## src/rtl/dmem_port_ctrl_pkg.sv

```systemverilog
// Shared types, defaults and the address range helper for the data-RAM port controller.
package dmem_port_ctrl_pkg;

  localparam int MC_MEM_BYTES  = 1024;
  localparam int MC_AW         = 10;
  localparam int MC_TIMEOUT    = 16;
  localparam int MC_STARVE_MAX = 4;

  // Access sequencer states.
  typedef enum logic [2:0] {
    MC_IDLE = 3'd0,
    MC_REQ  = 3'd1,
    MC_WAIT = 3'd2,
    MC_ERR  = 3'd3,
    MC_DONE = 3'd4
  } mc_state_e;

  // Requester identity.
  typedef enum logic {
    MC_PORT_IF = 1'b0,
    MC_PORT_DM = 1'b1
  } mc_port_e;

  // An 8-byte access is legal when its last byte (addr+7, computed in 65 bits so
  // a wrap past 2^64 shows up as a huge value) still lies inside the RAM.
  function automatic logic mc_addr_ok(input logic [63:0] addr, input int mem_bytes);
    logic [64:0] last_byte;
    last_byte = {1'b0, addr} + 65'd7;
    return last_byte < 65'(mem_bytes);
  endfunction

endpackage

```

## src/rtl/mem_port_arbiter.sv

```systemverilog
// Fixed-priority arbiter (data port first) with a starvation counter that
// forces a fetch grant after STARVE_MAX consecutive data wins over a waiting fetch.
module mem_port_arbiter
  import dmem_port_ctrl_pkg::*;
#(
  parameter int STARVE_MAX = MC_STARVE_MAX
) (
  input  logic     clk_i,
  input  logic     rst_i,
  input  logic     arb_en_i,
  input  logic     if_req_i,
  input  logic     dm_req_i,
  output logic     gnt_valid_o,
  output mc_port_e gnt_port_o
);

  localparam int SW = $clog2(STARVE_MAX + 1);

  logic [SW-1:0] starve_cnt_q, starve_cnt_d;
  logic          force_if;

  // Grant decision and starvation counter update.
  always_comb begin
    force_if     = if_req_i && (starve_cnt_q == SW'(STARVE_MAX));
    gnt_valid_o  = arb_en_i && (if_req_i || dm_req_i);
    gnt_port_o   = (force_if || !dm_req_i) ? MC_PORT_IF : MC_PORT_DM;
    starve_cnt_d = starve_cnt_q;
    if (gnt_valid_o) begin
      if (gnt_port_o == MC_PORT_IF) begin
        starve_cnt_d = '0;
      end else if (if_req_i) begin
        starve_cnt_d = starve_cnt_q + SW'(1);
      end
    end
  end

  // Starvation counter register.
  always_ff @(posedge clk_i or posedge rst_i) begin
    if (rst_i) begin
      starve_cnt_q <= '0;
    end else begin
      starve_cnt_q <= starve_cnt_d;
    end
  end

endmodule

```

## src/rtl/dmem_port_ctrl.sv

```systemverilog
// Data-RAM port sequencer: arbitrates fetch vs memory stage, range-checks the
// address, runs the req/gnt/rvalid handshake with a timeout, and returns one ack.
module dmem_port_ctrl
  import dmem_port_ctrl_pkg::*;
#(
  parameter int MEM_BYTES  = MC_MEM_BYTES,
  parameter int AW         = MC_AW,
  parameter int TIMEOUT    = MC_TIMEOUT,
  parameter int STARVE_MAX = MC_STARVE_MAX
) (
  input  logic          clk_i,
  input  logic          rst_i,
  input  logic          if_req_i,
  input  logic [63:0]   if_addr_i,
  output logic          if_ack_o,
  output logic [63:0]   if_rdata_o,
  output logic          if_err_o,
  input  logic          dm_req_i,
  input  logic          dm_we_i,
  input  logic [63:0]   dm_addr_i,
  input  logic [63:0]   dm_wdata_i,
  output logic          dm_ack_o,
  output logic [63:0]   dm_rdata_o,
  output logic          dm_err_o,
  output logic          ram_req_o,
  output logic          ram_we_o,
  output logic [AW-1:0] ram_addr_o,
  output logic [63:0]   ram_wdata_o,
  input  logic          ram_gnt_i,
  input  logic          ram_rvalid_i,
  input  logic [63:0]   ram_rdata_i,
  output logic          busy_o
);

  localparam int TW = $clog2(TIMEOUT + 1);

  mc_state_e     state_q, state_d;
  mc_port_e      port_q, port_d;
  logic          we_q, we_d;
  logic [AW-1:0] addr_q, addr_d;
  logic [63:0]   wdata_q, wdata_d;
  logic [63:0]   rdata_q, rdata_d;
  logic          err_q, err_d;
  logic          stale_q, stale_d;
  logic [TW-1:0] tmo_cnt_q, tmo_cnt_d;

  logic          gnt_valid;
  mc_port_e      gnt_port;
  logic [63:0]   sel_addr;
  logic          tmo_hit;
  logic          ack;

  mem_port_arbiter #(.STARVE_MAX(STARVE_MAX)) u_arb (
    .clk_i      (clk_i),
    .rst_i      (rst_i),
    .arb_en_i   (state_q == MC_IDLE),
    .if_req_i   (if_req_i),
    .dm_req_i   (dm_req_i),
    .gnt_valid_o(gnt_valid),
    .gnt_port_o (gnt_port)
  );

  assign sel_addr = (gnt_port == MC_PORT_DM) ? dm_addr_i : if_addr_i;
  assign tmo_hit  = (tmo_cnt_q == TW'(TIMEOUT - 1));

  // Next-state logic: grant latching, handshake progress, timeout and stale tracking.
  always_comb begin
    state_d   = state_q;
    port_d    = port_q;
    we_d      = we_q;
    addr_d    = addr_q;
    wdata_d   = wdata_q;
    rdata_d   = rdata_q;
    err_d     = err_q;
    stale_d   = stale_q;
    tmo_cnt_d = tmo_cnt_q;
    // Leftover data from an aborted read is swallowed whatever state we are in.
    if (stale_q && ram_rvalid_i) begin
      stale_d = 1'b0;
    end
    unique case (state_q)
      MC_IDLE: begin
        if (gnt_valid) begin
          port_d    = gnt_port;
          we_d      = (gnt_port == MC_PORT_DM) && dm_we_i;
          wdata_d   = (gnt_port == MC_PORT_DM) ? dm_wdata_i : '0;
          addr_d    = sel_addr[AW-1:0];
          rdata_d   = '0;
          tmo_cnt_d = '0;
          err_d     = !mc_addr_ok(sel_addr, MEM_BYTES);
          state_d   = mc_addr_ok(sel_addr, MEM_BYTES) ? MC_REQ : MC_ERR;
        end
      end
      MC_REQ: begin
        if (ram_gnt_i && we_q) begin
          state_d = MC_DONE;
        end else if (tmo_hit) begin
          // A read accepted on the very last cycle cannot complete in time;
          // its data will still arrive later and must be dropped.
          err_d   = 1'b1;
          state_d = MC_DONE;
          if (ram_gnt_i) begin
            stale_d = 1'b1;
          end
        end else begin
          tmo_cnt_d = tmo_cnt_q + TW'(1);
          if (ram_gnt_i) begin
            state_d = MC_WAIT;
          end
        end
      end
      MC_WAIT: begin
        if (ram_rvalid_i && !stale_q) begin
          rdata_d = ram_rdata_i;
          state_d = MC_DONE;
        end else if (tmo_hit) begin
          err_d   = 1'b1;
          stale_d = 1'b1;
          state_d = MC_DONE;
        end else begin
          tmo_cnt_d = tmo_cnt_q + TW'(1);
        end
      end
      MC_ERR:  state_d = MC_DONE;
      MC_DONE: state_d = MC_IDLE;
      default: state_d = MC_IDLE;
    endcase
  end

  // State and latched-request registers.
  always_ff @(posedge clk_i or posedge rst_i) begin
    if (rst_i) begin
      state_q   <= MC_IDLE;
      port_q    <= MC_PORT_IF;
      we_q      <= 1'b0;
      addr_q    <= '0;
      wdata_q   <= '0;
      rdata_q   <= '0;
      err_q     <= 1'b0;
      stale_q   <= 1'b0;
      tmo_cnt_q <= '0;
    end else begin
      state_q   <= state_d;
      port_q    <= port_d;
      we_q      <= we_d;
      addr_q    <= addr_d;
      wdata_q   <= wdata_d;
      rdata_q   <= rdata_d;
      err_q     <= err_d;
      stale_q   <= stale_d;
      tmo_cnt_q <= tmo_cnt_d;
    end
  end

  assign ack        = (state_q == MC_DONE);
  assign if_ack_o   = ack && (port_q == MC_PORT_IF);
  assign dm_ack_o   = ack && (port_q == MC_PORT_DM);
  assign if_rdata_o = if_ack_o ? rdata_q : '0;
  assign dm_rdata_o = dm_ack_o ? rdata_q : '0;
  assign if_err_o   = if_ack_o && err_q;
  assign dm_err_o   = dm_ack_o && err_q;

  assign ram_req_o   = (state_q == MC_REQ);
  assign ram_we_o    = ram_req_o && we_q;
  assign ram_addr_o  = ram_req_o ? addr_q : '0;
  assign ram_wdata_o = ram_req_o ? wdata_q : '0;

  assign busy_o = (state_q != MC_IDLE);

endmodule
```

## config.mk

```make
export PLATFORM = ihp-sg13g2
export DESIGN_NAME = dmem_port_ctrl
export DESIGN_NICKNAME = d
export VERILOG_FILES = /design/src/rtl/dmem_port_ctrl_pkg.sv /design/src/rtl/mem_port_arbiter.sv /design/src/rtl/dmem_port_ctrl.sv
export SDC_FILE = /design/constraint.sdc
export NUM_CORES = 1
export LEC_CHECK = 0
export ABC_AREA = 1
export BUFFER_PORTS_ARGS = -buffer_cell sg13g2_buf_2
export CAP_MARGIN = 20
export CORE_ASPECT_RATIO = 1.75
export CORE_UTILIZATION = 50
export CTS_BUF_LIST = sg13g2_buf_4 sg13g2_buf_8 sg13g2_buf_16
export DETAILED_ROUTE_END_ITERATION = 7
export PLACE_DENSITY = 0.82
export REMOVE_ABC_BUFFERS = 1
export SYNTH_ARGS = -nofsm -noshare
export SYNTH_HDL_FRONTEND = slang
export SYNTH_SLANG_ARGS = --single-unit
```

## constraint.sdc

```tcl
create_clock -name clk_i -period 4.71 [get_ports clk_i]
set_input_delay 1.413 -clock clk_i [delete_from_list [all_inputs] [get_ports clk_i]]
set_output_delay 1.413 -clock clk_i [all_outputs]
set_load 0.02 [all_outputs]
```

==> impl_results.md, run 1 <==
* Initial antenna violation count at 0
* Synth Instances at 1438
* Synth warn at 1
* Share of cells above drive strength 1 at between 20% and 30%
* DRC errors left at 0
* #FFs+latches synth at 153
* Number of post-CTS setup repair buffers at 0
* Mapped Area at 0.0179 mm^2
* WS Path Type: input pin to flop
* Failing checks: fanout limit
* CP peak stage delay at 0.17 ns
* Die width at between 150 and 200 um
* Root Driver: buf_8
* Combinational power share at a little under a third
* Max-fanout violation count at 1
* Maximum operating frequency at 0.268 GHz
* Vias in the first global route at between 10k and 15k
* Min-delay worst type: flop to flop
* Setup violations, final at 0
* Starting Density at 51.0%
* Syn Area/Cell at 12.4 um^2
* HPWL after DPL at 42300 um
* Vias/cell at about 5.7
* Critical path data arrival time at 3.98 ns
* DRT Pass-1 Iters at 5
* Die ar. at about 0.05 mm^2
* Number of max-cap violations at 0
* Crit share post-route at 79.1%
* TritonCTS buffer count at approximately 50
* CP Max Fanout at 8
* Syn-to-layout area delta at 33.8%
* # Taps at 0
* Register area share after synthesis at about two fifths
* RSZ-0062 raised after global routing: false
* Area post-placement at between 0.02 and 0.025 mm^2
* Most used DFF post-synth: dfrbpq_1
* CP top delay family: simple AND/OR/NAND/NOR gates
* CTS clk-pin slew, worst paths at around 0.030 ns
* Detailed-route via count at 11.4k
* GP Congestion at slightly below 0.7
* Worst-path cell chain: buf_2 -> nand2_2 -> nand2_2 -> buf_8 -> buf_1 -> buf_2 -> buf_1 -> buf_1 -> buf_2 -> o21ai_1 -> nor2_1 -> nand2_1 -> nor3_2 -> nand3_1 -> nor2_1 -> nand2_1 -> nand2_1 -> nand2_1 -> nor2_1 -> nand2_1 -> nor2_2 -> nand3_1 -> nand2_2 -> a21oi_2
* CTS H-tree lvls at 5
* Cell variety after synth at 32
* # IOs at about 470
* DRT antenna net count at 0
* Largest net degree at the start of global routing at 17
* Sw frac at about 30%
* IO Port Bufs at around 470
* Chip height at between 200 and 300 um
* Clk Latency, worst-skew pair at between 0.3 and 0.4 ns
* Crit-path slowest cell: buf_1
* Post-cts resize count at 0
* Final setup TNS at 0 ns
* Clk sink count at between 150 and 200
* Worst Tran Pin Value at ~0.38 ns
* CORE AREA at ~0.035 mm^2
* Crit path buf inv count at 7
* CP startpoint kind: input pin
* Fin. max-slew vios at 0
* Clk buf depth at 3
* Slew HR at between 80 and 90%
* CTS Hold Bufs at 0
* Sequential share of power at 43.2%
* Sw power at 1.75 mW
* Pwr/cell area at about 240 mW/mm^2
* Final nets at between 2k and 2.5k
* Routed wire length at a little over 50000 um
* Final hold violations at 0
* CTS tree: built
* First-pass GRT wire length at 74300 um
* Post-layout min period at 3.73 ns
* Wire length per cell at between 20 and 30 um
* Worst vdd ir at 14700 uV
* Ant. Diodes at 0
* Top cell by count, worst path: nand2_1
* Initial DRC count at 805
* Leak pwr at between 800 and 900 nW
* Aggregate global routing overflow at 0
* Std cell rows at between 60 and 70
* Final Skew at 0.00574 ns
* Int Pwr at 4.04 mW
* Worst path required time at 4.96 ns
* Clk pwr share at 24.9%
* Worst setup EP type: flop
* Outcome: finished with violations
* Post-layout instance area at ~0.024 mm^2
* GRT Total Usage at between 10% and 20%
==> logic make-up (layout without fill, tap and decap cells) <==
kind of cell    Yosys count  in the layout  share of synthesized area, %
simple gates            758            758                          34.7
buf+inv                 296            880                          11.1
compound gates          222            222                          11.4
flops                   153            153                          41.9
xor+xnor                  6              6                         0.487
mux                       3              3                         0.305
==> final cells by class <==
type | instances | area [um^2]
Multi-Input combinational cell | 989 | 8380
Timing Repair Buffer | 612 | 5320
Clock inverter | 7 | 38.1
Inverter | 212 | 1170
Fill cell | 1758 | 11100
Clock buffer | 49 | 1500
Sequential cell | 153 | 7500
==> power by group through the flow <==
stage / clock network, mW / registers [mW] / logic, mW
after global routing: 1.52 / 2.53 / 2.05
after global placement: 0 / 2.50 / 1.77
final: 1.45 / 2.50 / 1.85
after detailed placement: 0 / 2.51 / 1.81
after CTS: 1.46 / 2.50 / 1.84
after floorplan: 0 / 2.49 / 1.17
==> layout by cell type, fill, tap and decap left out <==
master,count
buf_2,474
nor2_1,260
inv_1,216
o21ai_1,193
nand2_1,175
dfrbpq_1,153
nand3_1,138
buf_1,137
nor2b_1,58
nand2b_1,57
buf_8,34
a21oi_1,24
nor3_1,21
nand2_2,18
buf_16,16
nor2_2,9
nand4_1,6
nor3_2,5
nor4_1,4
and2_1,3
mux2_1,3
nand3b_1,3
xor2_1,3
xnor2_1,3
a21o_1,2
inv_4,2
inv_2,1
a221oi_1,1
nand2b_2,1
a21oi_2,1
a22oi_1,1
==> routing by layer <==
| metal | up-vias | wire [um] | GRT usage, % | part of all wire, % |
|---|---|---|---|---|
| Metal2 | 5178 | 24800 | 31.7 | 49 |
| Metal1 | 5785 | - | - | - |
| Metal5 | - | 0 | 0 | 0 |
| Metal4 | 0 | 2850 | 0.687 | 5.6 |
| Metal3 | 465 | 23000 | 19.9 | 45 |
==> metrics by stage <==
stage / power [mW] / util [%] / setup WS [ns] / cells / hold slack (ns)
floorplan: 3.66 / - / -1.08 / 1354 / 0.258
finish: 5.80 / 68.2 / 0.983 / 2022 / 0.286
global route: 6.10 / 68.2 / 0.702 / 2022 / 0.299
global placement: 4.27 / 63.8 / 0.733 / 1966 / 0.274
CTS: 5.80 / 68.2 / 1.00 / 2022 / 0.286
detailed placement: 4.32 / 63.8 / 0.617 / 1966 / 0.279
==> path summary, 6_finish.rpt <==
check | depth (start not counted) | slack [ns] | to | from
hold reg to reg | 1 | 0.29 | tmo_cnt_q[4] | tmo_cnt_q[4]
setup / recovery | 24 | 0.98 | state_q[1] | dm_req_i
min in group asynchronous | 3 | 1.54 | wdata_q[49] | rst_i
hold / removal | 1 | 0.29 | tmo_cnt_q[4] | tmo_cnt_q[4]
setup reg to reg | 25 | 1.88 | state_q[1] | u_arb.starve_cnt_q[0]
max in group asynchronous | 7 | 2.26 | addr_q[6] | rst_i
==> registers in the layout (all words and copies together) (netlist names) <==
register / flops
rdata_q: 64
wdata_q: 64
addr_q: 10
tmo_cnt_q: 5
state_q: 3
u_arb.starve_cnt_q: 3
err_q: 1
port_q: 1
stale_q: 1
we_q: 1
==> cells in the mapped netlist, types with 9 or more instances <==
cell type  instances  area share, %
nor2_1           260             11
inv_1            209            6.4
o21ai_1          193            9.8
nand2_1          175            7.1
dfrbpq_1         153             42
nand3_1          138            7.0
buf_1             68            2.8
nor2b_1           58            2.9
nand2b_1          57            2.9
a21oi_1           24            1.2
nor3_1            21            1.1
nand2_2           18            1.1
nor2_2             9           0.55
(Power assumes the default switching activity.)
==> run 2: changes to the inputs <==
Clock period 4.71 ns to 3.56 ns, I/O delays scaled along.
==> impl_results.md, run 2 (synthesis results as in run 1) <==
* Critical path launch point: if_req_i
* TritonCTS buffer count at 49
* Failing checks: fanout limit
* Sw power at between 2 and 2.5 mW
* CTS tree: built
* Chip height at 285 um
* Worst setup EP type: flop
* Sw frac at 30.3%
* Leak pwr at between 800 and 900 nW
* Crit path buf inv count at 4
* Routed wire length at ~52000 um
* Sequential share of power at about 43%
* CP startpoint kind: input pin
* Crit-path slowest cell: nor3_2
* Post-cts resize count at 0
* Number of max-cap violations at 0
* Final Skew at 0.0108 ns
* HPWL after DPL at roughly 43000 um
* Clk buf depth at 3
* Min-delay worst type: flop to flop
* Pwr/cell area at 321 mW/mm^2
* Most frequent cells in the layout: buf_2 (480), nor2_1 (260), inv_1 (216)
* Max-fanout violation count at 1
* Clk Latency, worst-skew pair at 0.37 ns
* Fin. max-slew vios at 0
* Starting Density at between 50% and 60%
* CP Max Fanout at 8
* Worst path required time at around 3.8 ns
* Clk pwr share at between 20% and 30%
* Detailed-route via count at 11.6k
* Clk sink count at roughly 150
* Final nets at ~2.3k
* Syn-to-layout area delta at 34.8%
* Power consumption at between 7 and 8 mW
* Initial DRC count at between 600 and 700
* RSZ-0062 raised after global routing: false
* Ant. Diodes at 0
* Die width at 178 um
* Die ar. at 0.0507 mm^2
* WS Path Type: input pin to flop
* Aggregate global routing overflow at 0
* Post-layout min period at ~3.2 ns
* FF-to-FF Start: u_arb.starve_cnt_q[0]
* GP Congestion at roughly 0.67
* CP peak stage delay at around 0.23 ns
* Outcome: finished with violations
* Largest net degree at the start of global routing at 17
* Std cell rows at 65
* Stages on worst setup path at 26
* Critical path data arrival time at ~3.5 ns
* Worst Tran Pin Value at 0.345 ns
* Worst vdd ir at 11700 uV
* Reg2Reg Depth at 24
* IO Port Bufs at between 400 and 500
* Initial antenna violation count at 0
* Root Driver: buf_8
* Share of cells above drive strength 1 at 28.0%
* First-pass GRT wire length at 75300 um
* WL Metal2 at approximately 25000 um
* Vias/cell at 5.68
* Setup violations, final at 0
* DRC errors left at 0
* DRT antenna net count at 0
* CTS H-tree lvls at 5
* CP top delay family: simple AND/OR/NAND/NOR gates
* Int Pwr at between 5 and 6 mW
* DRT Pass-1 Iters at 4
* Number of post-CTS setup repair buffers at 0
* Combinational power share at approximately a third
* Largest registers: rdata_q: 64 flops, wdata_q: 64 flops, addr_q: 10 flops
* Slew HR at a little under nine tenths
* CTS clk-pin slew, worst paths at roughly 0.020 ns
* Setup ws final at about 0.32 ns
* CTS Hold Bufs at 0
* Final hold violations at 0
* Metal4 wire len at about 3200 um
* Crit share post-route at 90.9%
* # IOs at roughly 470
* R2r setup slk at ~0.9 ns
* CORE AREA at roughly 0.035 mm^2
* Metal3 wire length at ~23000 um
* Worst slack, placed at -0.0852 ns
* Wire length per cell at 25.3 um
* GRT Total Usage at 13.0%
* Maximum operating frequency at 0.309 GHz
* # Taps at 0
* Capture point of the critical path: state_q[1]
* RR Endpoint: state_q[1]
* Most common cell after layout, fill and taps aside: buf_2
* Vias in the first global route at between 10k and 15k
-- run 2: cell count changes in the layout (fill, tap and decap cells not counted), sizes merged --
cell / delta
buf: +16
-- run 2: final cells by class --
cell class	instances	area [um^2]
clock buffers	49	1500
clock inverters	7	38.1
fillers	1727	10900
inverters	212	1170
multi-input cells	989	8380
flip-flops and latches	153	7500
repair buffers	628	5500
-- run 2: power groups by stage --
stage	Combinational (mW)	Clock (mW)	Sequential (mW)
2_1_floorplan	1.54	0	3.30
6_report	2.49	1.92	3.31
5_1_grt	2.76	2.02	3.34
4_1_cts	2.47	1.94	3.31
3_5_place_dp	2.43	0	3.32
3_3_place_gp	2.38	0	3.31
-- run 2: how the worst min path moves through the flow --
stage                 start  depth (start not counted)  slack, ns      endpoint
4_1_cts        tmo_cnt_q[4]                          1       0.28  tmo_cnt_q[4]
5_1_grt        tmo_cnt_q[4]                          1       0.29  tmo_cnt_q[4]
3_3_place_gp   tmo_cnt_q[4]                          1       0.27  tmo_cnt_q[4]
2_1_floorplan  tmo_cnt_q[4]                          1       0.26  tmo_cnt_q[4]
6_report       tmo_cnt_q[4]                          1       0.28  tmo_cnt_q[4]
3_5_place_dp   tmo_cnt_q[4]                          1       0.27  tmo_cnt_q[4]
-- run 2: worst register-to-register path, stage by stage, from the launching register on --
cell and delay, ns:
dfrbpq_1 0.22, nor2_1 0.07, nand2_2 0.06, nand2_2 0.11, buf_4 0.13, nand2b_1 0.05, nand2_1 0.09, nor2_1 0.10
nor2b_1 0.18, nand3_1 0.20, nor3_2 0.23, buf_2 0.16, nand2_1 0.10, nor2b_1 0.10, nor2_1 0.05, nor2_1 0.07
nand2_1 0.06, nor2_1 0.06, nand2_1 0.08, nor2_1 0.09, nand2_1 0.07, nor2_2 0.06, nand3_1 0.12, nand2_2 0.05
a21oi_2 0.05
-- run 2: per-stage QoR --
stage          util [%]  hold WS [ns]  std cells  TNS [ns]  cell area [um^2]
5_1_grt            68.8         0.291       2038         0             24100
4_1_cts            68.8         0.278       2038         0             24100
6_report           68.8         0.276       2038         0             24100
2_1_floorplan         -         0.258       1354   -190.46             17000
3_3_place_gp       64.4         0.267       1982         0             22500
3_5_place_dp       64.4         0.270       1982    -0.130             22500
-- run 2: metal layers --
layer   global-route usage [%]  up-vias  part of all wire, %
Metal5                       0        -                    0
Metal3                    20.0      426                   45
Metal2                    32.5     5329                   49
Metal1                       -     5824                    -
Metal4                   0.635        0                  6.2
==> run 3: changes to the inputs <==
Settings changed: SLEW_MARGIN set to 30.
Clock period 3.56 ns to 3.2 ns, I/O delays scaled along.
==> impl_results.md, run 3 (synthesis results as in run 1) <==
* Outcome: finished with violations
* Failing checks: fanout limit
* R2r setup slk at roughly 0.7 ns
* Vias in the first global route at around 11k
* CP startpoint kind: input pin
* # IOs at 472
* CTS clk-pin slew, worst paths at ~0.02 ns
* Maximum operating frequency at 0.341 GHz
* Critical path data arrival time at roughly 3.2 ns
* CP Max Fanout at 8
* Share of cells above drive strength 1 at between 20% and 30%
* Std cell rows at 65
* Min-delay src: tmo_cnt_q[4]
* Leak pwr at about 820 nW
* Final Skew at about 0.0069 ns
* Clk Latency, worst-skew pair at 0.37 ns
* Chip height at about 290 um
* Initial antenna violation count at 0
* Final Util at a little over two thirds
* Die ar. at around 0.051 mm^2
* Number of max-cap violations at 0
* Fill cells at about 1.7k
* # Taps at 0
* Starting Density at ~50%
* Fin. max-slew vios at 0
* Slew HR at roughly 87%
* DRT antenna net count at 0
* Metal3 wire length at ~23000 um
* TritonCTS buffer count at 49
* CTS tree: built
* Number of post-CTS setup repair buffers at 0
* Max-fanout violation count at 1
* Reg2Reg Depth at 29
* Routed wire length at about 52000 um
* Worst path required time at between 3 and 4 ns
* Worst vdd ir at 10700 uV
* IO Port Bufs at around 470
* CTS H-tree lvls at 5
* CORE AREA at between 0.03 and 0.04 mm^2
* Final hold violations at 0
* Detailed-route via count at 11.8k
* First-pass GRT wire length at between 70000 and 80000 um
* Worst Tran Pin Value at approximately 0.34 ns
* DRC errors left at 0
* Final nets at approximately 2.4k
* WL Metal2 at roughly 26000 um
* Min-delay worst type: flop to flop
* CP peak stage delay at 0.19 ns
* RSZ-0062 raised after global routing: false
* Root Driver: buf_8
* Hold worst-path end: tmo_cnt_q[4]
* Largest net degree at the start of global routing at 17
* Clk sink count at about 150
* Most frequent cells in the layout: buf_2 (481), nor2_1 (260), buf_1 (220)
* Crit share post-route at around nine tenths
* WS Path Type: input pin to flop
* GRT Total Usage at 13.3%
* Largest registers: rdata_q: 64 flops, wdata_q: 64 flops, addr_q: 10 flops
* Worst setup EP type: flop
* Crit-path slowest cell: nor2b_1
* HPWL after DPL at 43400 um
* Wire length per cell at 24.6 um
* Setup violations, final at 0
* Area post-placement at 0.0232 mm^2
* RR Endpoint: state_q[1]
* Post-layout min period at just under 3 ns
* Most common cell after layout, fill and taps aside: buf_2
* CTS Hold Bufs at 0
* Post-cts resize count at 0
* Die width at about 180 um
* Post-layout instance area at about 0.025 mm^2
* Clk buf depth at 3
* FF-to-FF Start: u_arb.starve_cnt_q[1]
* GP Congestion at 0.660
* Aggregate global routing overflow at 0
* Metal4 wire len at approximately 3000 um
* Hold Path Depth at 1
* Ant. Diodes at 0
* Vias/cell at ~5.6
* Syn-to-layout area delta at 38.5%
* Pwr/cell area at 351 mW/mm^2
* Initial DRC count at between 800 and 900
* DRT Pass-1 Iters at 5
* Highest routed layer: Metal5
[run 3: cell count changes in the layout (fill, tap and decap cells not counted)]
cell | before | now
buf_8 | 37 | 39
buf_16 | 16 | 17
buf_2 | 480 | 481
buf_1 | 143 | 220
[run 3: worst max-delay path: cells and delay by family]
family          cells  cell delay, ns
buf+inv             3            0.31
simple gates       21            1.84
compound gates      1            0.05
[run 3: metrics by stage]
step / power (mW) / setup TNS, ns / instances / hold WS, ns / setup WS, ns
finish: 8.68 / 0 / 2119 / 0.275 / 0.266
global route: 9.14 / 0 / 2119 / 0.293 / 0.0486
floorplan: 5.39 / -264.46 / 1354 / 0.258 / -2.39
CTS: 8.68 / 0 / 2119 / 0.277 / 0.269
detailed placement: 6.49 / -0.214 / 2063 / 0.269 / -0.117
global placement: 6.39 / -0.141 / 2063 / 0.266 / -0.0861
[run 3: routing by layer]
layer / up-vias / global-route usage, %
Metal3: 464 / 20.4
Metal1: 5998 / -
Metal4: 4 / 0.661
Metal2: 5321 / 33.5
Metal5: - / 0
[run 3: cell type report]
cell class,count,area (um^2),area share [%]
inverters,212,1170,4.71
clock buffers,49,1500,6.08
multi-input cells,989,8380,33.9
repair buffers,709,6160,24.9
flip-flops and latches,153,7500,30.3
clock inverters,7,38.1,0.154
[run 3: worst max-delay path by stage]
stage | from | to | slack [ns] | cells past startpoint
after CTS | if_req_i | state_q[1] | 0.27 | 29
after global placement | if_req_i | state_q[1] | -0.09 | 29
after global routing | if_req_i | state_q[1] | 0.05 | 25
after floorplan | state_q[0] | rdata_q[0] | -2.39 | 12
after detailed placement | if_req_i | state_q[1] | -0.12 | 29
final | if_req_i | state_q[1] | 0.27 | 25
[run 3: power by group]
group	switching, mW	internal (mW)
logic	1.82	1.02
clock network	0.664	1.49
registers	0.158	3.53
total	2.64	6.04
